===== config.mk =====
export PLATFORM = asap7
export DESIGN_NAME = nonrestoring_divider
export DESIGN_NICKNAME = d
export VERILOG_FILES = /design/src/rtl/alu_pkg.sv /design/src/rtl/nonrestoring_divider.sv
export SDC_FILE = /design/constraint.sdc
export NUM_CORES = 1
export LEC_CHECK = 0
export ABC_AREA = 1
export BUFFER_PORTS_ARGS = -buffer_cell BUFx2_ASAP7_75t_R
export CAP_MARGIN = 20
export CORE_ASPECT_RATIO = 0.9
export CORE_UTILIZATION = 40
export CORNER = TC
export CTS_CLUSTER_SIZE = 16
export DETAILED_ROUTE_END_ITERATION = 8
export GPL_ROUTABILITY_DRIVEN = 0
export PLACE_DENSITY = 0.67
export SLEW_MARGIN = 20
export SYNTH_ARGS = -nofsm -noshare
export SYNTH_HDL_FRONTEND = slang
export SYNTH_SLANG_ARGS = --single-unit

===== constraint.sdc =====
# times in ps, capacitances in fF
create_clock -name clk -period 280 [get_ports clk]
set_input_delay 56 -clock clk [delete_from_list [all_inputs] [get_ports clk]]
set_output_delay 56 -clock clk [all_outputs]
set_load 5 [all_outputs]

===== src/rtl/alu_pkg.sv =====
// alu_pkg: shared FSM encoding, adder opcodes and width helper for the divider/ALU slice
package alu_pkg;

    typedef enum logic [1:0] {
        IDLE = 2'd0,
        RUN  = 2'd1,
        FIX  = 2'd2,
        DONE = 2'd3
    } state_t;

    localparam logic OP_ADD = 1'b1;
    localparam logic OP_SUB = 1'b0;

    function automatic int clog2(input int v);
        int r;
        r = 0;
        while ((1 << r) < v) r++;
        return r;
    endfunction

endpackage


===== src/rtl/nonrestoring_divider.sv =====
// nonrestoring_divider: multi-cycle unsigned divider driving an external WIDTH+1 adder/subtractor.
// Optional macro DIV_ZERO_TRAP_EN: a zero divisor skips the iterations and flags div_by_zero.
module nonrestoring_divider
    import alu_pkg::*;
#(
    parameter int WIDTH = 32
) (
    input  logic             clk,
    input  logic             rst_n,
    input  logic             in_valid,
    output logic             in_ready,
    input  logic [WIDTH-1:0] dividend,
    input  logic [WIDTH-1:0] divisor,
    output logic             out_valid,
    input  logic             out_ready,
    output logic [WIDTH-1:0] quotient,
    output logic [WIDTH-1:0] remainder,
    output logic             div_by_zero,
    output logic [WIDTH:0]   add_a,
    output logic [WIDTH:0]   add_b,
    output logic             add_op,
    input  logic [WIDTH:0]   add_result
);

    localparam int CW = (clog2(WIDTH) > 0) ? clog2(WIDTH) : 1;

    state_t          r_state;
    logic [WIDTH-1:0] r_q;
    logic [WIDTH-1:0] r_d;
    logic [WIDTH:0]   r_r;
    logic [CW-1:0]    r_count;
    logic             r_in_ready;
    logic             r_out_valid;
    logic             w_trap;

`ifdef DIV_ZERO_TRAP_EN
    logic r_dz;

    assign w_trap      = (divisor == '0);
    assign div_by_zero = r_dz;

    // Remember whether the accepted operation was a trapped divide-by-zero
    always_ff @(posedge clk or negedge rst_n) begin
        if (!rst_n)
            r_dz <= 1'b0;
        else if (r_state == IDLE && in_valid)
            r_dz <= w_trap;
    end
`else
    assign w_trap      = 1'b0;
    assign div_by_zero = 1'b0;
`endif

    assign in_ready  = r_in_ready;
    assign out_valid = r_out_valid;
    assign quotient  = r_q;
    assign remainder = r_r[WIDTH-1:0];

    // Control FSM plus quotient/partial-remainder datapath, one add/sub per RUN cycle
    always_ff @(posedge clk or negedge rst_n) begin
        if (!rst_n) begin
            r_state     <= IDLE;
            r_q         <= '0;
            r_d         <= '0;
            r_r         <= '0;
            r_count     <= '0;
            r_in_ready  <= 1'b1;
            r_out_valid <= 1'b0;
        end else begin
            case (r_state)
                IDLE: if (in_valid) begin
                    r_in_ready <= 1'b0;
                    r_d        <= divisor;
                    r_count    <= CW'(WIDTH - 1);
                    if (w_trap) begin
                        r_q         <= '1;
                        r_r         <= {1'b0, dividend};
                        r_out_valid <= 1'b1;
                        r_state     <= DONE;
                    end else begin
                        r_q     <= dividend;
                        r_r     <= '0;
                        r_state <= RUN;
                    end
                end
                RUN: begin
                    r_r <= add_result;
                    r_q <= {r_q[WIDTH-2:0], ~add_result[WIDTH]};
                    if (r_count == '0)
                        r_state <= FIX;
                    else
                        r_count <= r_count - 1'b1;
                end
                FIX: begin
                    if (r_r[WIDTH])
                        r_r <= add_result;
                    r_out_valid <= 1'b1;
                    r_state     <= DONE;
                end
                DONE: if (out_ready) begin
                    r_out_valid <= 1'b0;
                    r_in_ready  <= 1'b1;
                    r_state     <= IDLE;
                end
                default: r_state <= IDLE;
            endcase
        end
    end

    // Adder operands: shifted remainder step in RUN, negative-remainder correction in FIX
    always_comb begin
        add_a  = '0;
        add_b  = '0;
        add_op = OP_ADD;
        if (r_state == RUN) begin
            add_a  = {r_r[WIDTH-1:0], r_q[WIDTH-1]};
            add_b  = {1'b0, r_d};
            add_op = r_r[WIDTH] ? OP_ADD : OP_SUB;
        end else if (r_state == FIX) begin
            add_a  = r_r;
            add_b  = {1'b0, r_d};
        end
    end

endmodule


# Word-level counts from Yosys, hierarchy flattened
# Index checks and enable logic that the tools add are counted.
[classes]
n_addsub = 1
mul = 0
div = 0
magnitude_cmp = 0
n_eq_ne = 8
n_shift = 0
n_mux = 23
bitwise = 1
n_reduce_logical = 14
[op_table]
columns = ["cell", "n"]
rows = [
  ["$mux 33", 4],
  ["$pmux 33 s3", 1],
  ["$mux 32", 3],
  ["$pmux 32 s2", 1],
  ["$reduce_and 3->1", 4],
  ["$mux 5", 2],
  ["$ne 2x2->1 const B", 5],
  ["$pmux 5 s2", 1],
  ["$pmux 2 s4", 1],
  ["$reduce_and 2->1", 4],
  ["$mux 2", 3],
  ["$reduce_bool 2->1", 3],
  ["$logic_not 5->1", 1],
  ["$mux 1", 5],
  ["$sub 5x1->5 const B", 1],
  ["$eq 2x2->1 const B", 2],
  ["$pmux 1 s2", 2],
  ["$reduce_bool 3->1", 1],
  ["$eq 2x1->1 const B", 1],
  ["$logic_not 2->1", 1],
  ["$not 1->1", 1],
]
[totals]
register_bits = 106
latch_bits = 0
mem_bits_rw = 0
romBits = 0
in_bits = 101
out_inout_bits = 134
elab_cells = 55
n_memories = 0

# Logic depth before layout (Yosys ltp)
# Gate-level depths: netlist (run 1).
[logic_depth]
word_depth = 3
ltp_mapped = 8
mapped_depth_nobuf = 6

# Least setup slack after synthesis (run 1)
# OpenSTA, ideal clock, no wires.
[synth_timing]
kind = "register -> output"
start = "reg r_state[1]"
end = "out add_a[0]"
t_arrival_ps = 227.2
t_required_ps = 224.0
setup_slack_ps = -3.2
stages_incl_launch_ff = 7
path_buffers = 3
cell_sequence = "DFFASRHQNx1 BUFx4f INVx2 NOR2x2 BUFx3 BUFx2 AO22x1"
[synth_via]
elab_chain_cells = 3
word_cells_on_any_way = 4
classes_between = "eq/ne: 2; mux: 2"
[synth_rtl]
columns = ["element", "line", "rtl"]
rows = [
  ["from (decl)", "nonrestoring_divider.sv:27", "state_t r_state;"],
  ["from (signal assigned)", "nonrestoring_divider.sv:62", "r_state <= IDLE;"],
  ["from (signal assigned)", "nonrestoring_divider.sv:79", "r_state <= DONE;"],
  ["from (signal assigned)", "nonrestoring_divider.sv:83", "r_state <= RUN;"],
  ["$eq 2x2->1", "nonrestoring_divider.sv:119", "end else if (r_state == FIX) begin"],
  ["$mux 33", "nonrestoring_divider.sv:119", ""],
  ["$mux 33 (*)", "nonrestoring_divider.sv:115", "if (r_state == RUN) begin"],
  ["to (decl)", "nonrestoring_divider.sv:19", "output logic [WIDTH:0] add_a,"],
]
# Mark *: on every way between the ends. The rest lies on a longest branch, timed or not.

# Worst setup path in the final report (run 1)
[layout_timing]
start = "reg r_state[0]"
end = "out add_a[1]"
# The elaborated chain is that of the path after synthesis.

==> flow_metrics.tcl, run 1 <==
set metrics [dict create \
    core_area_um2 213 \
    critPathMaxStageDelay_ps 74 \
    tns_ps -3410 \
    required_ps 224 \
    die-height_um 15.9 \
    ys_types 24 \
    cp_num_buf_inv 3 \
    cts_max_level 3 \
    final_cell_area_um2 121 \
    clk_latency_ps 68 \
    crit_arrival_ps 281 \
    cts_tree "built" \
    cp-end-kind "output pin" \
    rr_startpoint "r_state[0]$_DFFE_PN0P_" \
    critPathKind "reg2out" \
    hold_start "add_result[29]" \
    max_cap_viol_count 0 \
    clockBufferDepth 2 \
    finalNonFillerCells 1116 \
    drive_above_1_share 0.389 \
    drt-initial-drc-count 108 \
    synth.top_cells.by_count "135 x NOR2x1, 106 x DFFASRHQNx1, 74 x INVx1, 67 x AO21x1, 56 x BUFx2" \
    placed_cell_area_um2 109 \
    io_buffers 232 \
    grt_pass1_vias 6185 \
    fill_cells 1154 \
    grt_max_degree 49 \
    cpLargestDelayFamily "flip-flops" \
    finalSetupViolCount 67 \
    via_count 6693 \
    fmax_mhz 2970 \
    grt-ovfl-total 0 \
    dpl.hpwl_um 1490 \
    yosysTopAreaCellShare 0.466 \
    synthArstFlopShare 1.00 \
    dp.cells 1021 \
    irDropWorstVdd_uv 10100 \
    p_leak_nw 88.9 \
    clkTransAtPathRegs_ps 32 \
    fin_skew_ps 4.87 \
    yosysTopAreaCell "DFFASRHQNx1" \
    crit_fanout 35 \
    clockRootBuffer "BUFx4" \
    failed_checks "negative setup slack" \
    finalCriticalPeriod_ps 337 \
    status "complete, but fails checks" \
    critPathSlowestCell "DFFASRHQNx1" \
    synth.area.top_cells "DFFASRHQNx1 47%, NOR2x1 14%, AO21x1 6.8%" \
    wl_per_cell_um 1.80 \
    via_per_inst 6.00 \
    cts_buffers 9 \
    route.detailed.drc 0 \
    synth_area_um2 86.3 \
    cp-start-kind "flip-flop" \
    syn_avg_cell_area_um2 0.137 \
    synth-seq-cells 106 \
    start_util 0.406 \
    fin_nets 1110 \
    pre_cts_slack_ps 5.06 \
    critPathLaunch "r_state[0]$_DFFE_PN0P_" \
    max-slew-margin-rel 0.714 \
    io_pins 235 \
    period_share 1.20 \
    die_w_um 17.5 \
    fin_ws_ps -56.9 \
    grt_usage 0.0857 \
    ys.flop_type "DFFASRHQNx1" \
    power_mw 3.45 \
    yosys.cell_count.top_type "NOR2x1" \
    antennaDiodeCount 0 \
    syn_to_final_growth_pct 40.0 \
    cts_sinks 106 \
    grt_pass1_wl_um 3070 \
    drv_slew 0 \
    rsz0062_at_grt "true" \
    rows 51 \
    synth_cells 628 \
    dr.pass1.iters 3 \
    powerDensity_nw_per_um2 28600 \
    die_area_um2 278 \
    ys_warn_count 1 \
    hold_path_class "in2reg" \
    cp_cell_sequence "INVx2 > NOR2x2 > BUFx10 > AO22x1 > BUFx3" \
    totalWireLength_um 2010 \
    worst_slew_pin_slew_ps 91.5 \
    ant_nets 0 \
    hold_viol 0 \
    seq_area_frac_synth 0.466 \
]
[final timing paths]
| path | to | slack, ps | cells past startpoint |
|---|---|---|---|
| setup / recovery | add_a[1] | -57 | 5 |
| hold / removal | r_r[29]$_DFFE_PN0P_ | 4 | 3 |
| setup reg to reg | quotient[26]$_DFFE_PN0P_ | -0.7 | 9 |
| hold reg to reg | r_r[7]$_DFFE_PN0P_ | 54 | 1 |
| max in group asynchronous | r_d[8]$_DFFE_PN0P_ | 169 | 4 |
| min in group asynchronous | quotient[22]$_DFFE_PN0P_ | 17 | 3 |
[worst min-delay path: stages]
cell	delay [ps]
BUFx2	15
NAND2x1	12
OAI21x1	8
[power by group]
part / switching (mW) / internal (mW) / total (mW)
clock network: 0.167 / 0.0887 / 0.256
logic: 1.36 / 0.924 / 2.29
registers: 0.164 / 0.745 / 0.909
[sequential cells by signal, indices dropped and copies added, names as in the netlist]
signal     cells
r_count        5
out_valid      1
r_d           32
in_ready       1
quotient      32
r_state        2
r_r           33
[stage by stage]
stage / utilization / hold slack, ps
after global routing: 0.568 / -0.188
after global placement: 0.511 / 55.8
final: 0.568 / 4.03
after floorplan: - / 29.3
after CTS: 0.544 / 0.0264
after detailed placement: 0.511 / 56.4
[what timing repair did]
item | 4_1_cts | 5_1_grt
cloned | 2 | 2
endpoints found under the setup margin | 66 | 107
endpoints found under the hold margin | 47 | 31
setup buffers | 4 | 13
pin swaps | 1 | 4
hold buffers | 31 | 27
gates resized for setup | 95 | 58
[area by class of cell]
cell class                      instances  area [µm²]  area share
Clock buffer                           10        1.12     0.00929
Clock inverter                          6        1.08     0.00893
Inverter                               76        3.35      0.0278
Multi-Input combinational cell        370        37.5       0.310
Sequential cell                       106        40.2       0.333
Tap cell                              102        2.97      0.0246
Tie cell                              108        4.72      0.0391
Timing Repair Buffer                  338        29.9       0.248
[cell usage in the layout (no fill, tap or decap), types with 2 or more instances in the layout]
| cell type | count |
|---|---|
| DFFASRHQNx1 | 106 |
| BUFx2 | 223 |
| BUFx3 | 62 |
| AO21x1 | 66 |
| AOI21x1 | 40 |
| TIEHIx1 | 106 |
| BUFx6f | 42 |
| OAI21x1 | 37 |
| NOR2x2 | 10 |
| AO22x2 | 24 |
| NAND3x1 | 2 |
| INVx2 | 2 |
| BUFx12f | 3 |
| NOR2x1 | 129 |
| AO22x1 | 10 |
| TIELOx1 | 2 |
| BUFx4 | 9 |
| BUFx10 | 3 |
| INVx1 | 74 |
| BUFx4f | 5 |
| NAND2x1 | 44 |
| CKINVDCx5p33 | 2 |
[cell families (layout without fill, tap and decap cells)]
family,after synthesis,in the layout,synth area share
buffers and inverters,150,430,0.107
AO/OA/AOI/OAI,180,180,0.227
other,2,108,0.00101
flip-flops,106,106,0.466
AND/OR/NAND/NOR,190,190,0.199
[metal layers]
| metal | GRT usage | routed length (µm) | vias up |
|---|---|---|---|
| M3 | 0.158 | 900 | 407 |
| M5 | 0.0303 | 125 | 0 |
| M1 | - | - | 2609 |
| M2 | 0.191 | 751 | 3549 |
| M7 | 0 | 0 | - |
| M4 | 0.0435 | 228 | 128 |
| M6 | 0 | 0 | 0 |
Power figures use the tool's default switching activity.
==> inputs of run 2 (changes only) <==
Settings changed: GPL_TIMING_DRIVEN from default to 0.
Clock period 280 ps to 340 ps, I/O delays scaled along.
==> flow_metrics.tcl, run 2 (synthesis results as in run 1) <==
set metrics [dict create \
    crit_top_cell "BUFx6f" \
    wl_m4_um 229 \
    start_util 0.406 \
    period_share 1.05 \
    combPwrFrac 0.673 \
    drt-initial-drc-count 85 \
    whs_path_depth 2 \
    finalSetupViolCount 66 \
    rsz0062_at_grt "true" \
    final_cell_mix "217 x BUFx2, 114 x NOR2x1, 106 x DFFASRHQNx1, 106 x TIEHIx1, 74 x INVx1" \
    dr.pass1.iters 2 \
    critPathSlowestCell "DFFASRHQNx1" \
    p_int_mw 1.48 \
    crit_fanout 8 \
    clkTransAtPathRegs_ps 33 \
    clockRootBuffer "BUFx4" \
    fin_ws_ps -18.7 \
    grt-ovfl-total 0 \
    grt_pass1_vias 6373 \
    grt_usage 0.0906 \
    irDropWorstVdd_uv 7840 \
    cts_max_level 3 \
    crit-reg2reg-capture "quotient[9]$_DFFE_PN0P_" \
    seqPwrFrac 0.258 \
    antennaDiodeCount 0 \
    via_per_inst 5.94 \
    largest-register "r_r" \
    dpl.hpwl_um 1590 \
    cts_tree "built" \
    power_mw 2.90 \
    tns_ps -1018 \
    cts_buffers 9 \
    route.detailed.drc 0 \
    reg2reg_slack_ps 40 \
    fmax_mhz 2790 \
    totalWireLength_um 2060 \
    p_leak_nw 87.3 \
    die-height_um 15.9 \
    finalCriticalPeriod_ps 359 \
    critPathMaxStageDelay_ps 64 \
    hold_start "divisor[21]" \
    min_to "r_d[21]$_DFFE_PN0P_" \
    cp_cell_sequence "BUFx6f > BUFx6f > NOR2x2 > NOR2x2 > BUFx6f > NOR2x1 > BUFx3" \
    core_area_um2 213 \
    via_count 6577 \
    p_sw_mw 1.43 \
    status "complete, but fails checks" \
    rows 51 \
    worst_slew_pin_slew_ps 94.2 \
    cp-end-kind "output pin" \
    largest_reg_flops 33 \
    required_ps 272 \
    fin_skew_ps 4.05 \
    drt-m2-wl_um 790 \
    max-slew-margin-rel 0.706 \
    hold_path_class "in2reg" \
    grt_pass1_wl_um 3220 \
    syn_to_final_growth_pct 39.0 \
    power_switching_share 0.491 \
    drive_above_1_share 0.374 \
    reg2reg_depth 9 \
    holdWs_ps 13.8 \
    cp-start-kind "flip-flop" \
    final_common_cell "BUFx2" \
    cts_sinks 106 \
    max_cap_viol_count 0 \
    clk_latency_ps 66 \
    die_w_um 17.5 \
    crit_arrival_ps 291 \
    topRoutingLayerUsed "M5" \
    hold_viol 0 \
    failed_checks "negative setup slack" \
    powerDensity_nw_per_um2 24200 \
    grt_max_degree 47 \
    rr_startpoint "r_state[1]$_DFFE_PN0P_" \
    io_buffers 232 \
    drv_slew 0 \
    p_clk_frac 0.068 \
    die_area_um2 278 \
    critPathKind "reg2out" \
    clockBufferDepth 2 \
    io_pins 235 \
    routed-wl-m3_um 919 \
    wl_per_cell_um 1.86 \
    ant_nets 0 \
    fin_nets 1102 \
]
[run 2: changes by cell type in the layout (fill, tap and decap cells not counted), sizes merged]
cell     previous run  this run
CKINVDC             2         0
INV                80        81
BUF               348       341
[run 2: critical path, delay by kind of cell, from the launching register on]
family | cells | cell delay (ps)
buffers and inverters | 4 | 96
DFF | 1 | 64
and+or+nand+nor | 3 | 60
[run 2: worst max-delay path by stage]
stage                           start                   end  slack (ps)  cells past startpoint
6_report       r_state[1]$_DFFE_PN0P_             add_b[15]         -19                      7
5_1_grt        r_state[1]$_DFFE_PN0P_             add_b[24]         -33                      7
3_3_place_gp                    rst_n  in_ready$_DFFE_PN1P_         -13                      1
2_1_floorplan  r_state[1]$_DFFE_PN0P_              add_a[0]          45                      6
3_5_place_dp   r_state[1]$_DFFE_PN0P_              add_a[0]           7                      7
4_1_cts        r_state[1]$_DFFE_PN0P_             add_b[24]         -23                      7
[run 2: power groups by stage]
| stage | Combinational (mW) | Sequential, mW | Clock, mW |
|---|---|---|---|
| floorplan | 1.33 | 0.737 | 0 |
| global placement | 1.71 | 0.750 | 0 |
| detailed placement | 1.73 | 0.749 | 0 |
| CTS | 1.90 | 0.741 | 0.204 |
| global route | 2.04 | 0.761 | 0.211 |
| finish | 1.95 | 0.750 | 0.199 |
[run 2: timing repair]
| action | in CTS | in global routing |
|---|---|---|
| cloned | 5 | 0 |
| hold buffers | 1 | 0 |
| endpoints found under the hold margin | 13 | 0 |
| endpoints found under the setup margin | 66 | 66 |
| pin swaps | 4 | 2 |
| setup buffers | 12 | 4 |
| gates resized for setup | 129 | 45 |
[run 2: per-stage QoR]
step | cell area (µm²) | worst slack (ps) | util | cells
floorplan | 90.9 | 44.8 | - | 734
global placement | 111 | -12.8 | 0.521 | 1068
detailed placement | 112 | 6.57 | 0.525 | 1070
CTS | 118 | -22.6 | 0.554 | 1104
global route | 120 | -32.8 | 0.564 | 1108
finish | 120 | -18.7 | 0.564 | 1108
[run 2: cell type report]
cell class,instances,area (µm²)
tap,102,2.97
tie,108,4.72
clock inverter,5,0.452
timing repair buffer,256,22.3
clock buffer,11,1.20
sequential,106,40.2
buffer,74,6.74
fill,1263,92.7
multi-input combinational,370,38.0
inverter,76,3.41
[run 2: per-layer routing]
layer	up-vias	global-route usage
M1	2593	-
M2	3478	0.203
M3	372	0.170
M4	134	0.0441
M5	0	0.0296
M6	0	0
M7	-	0
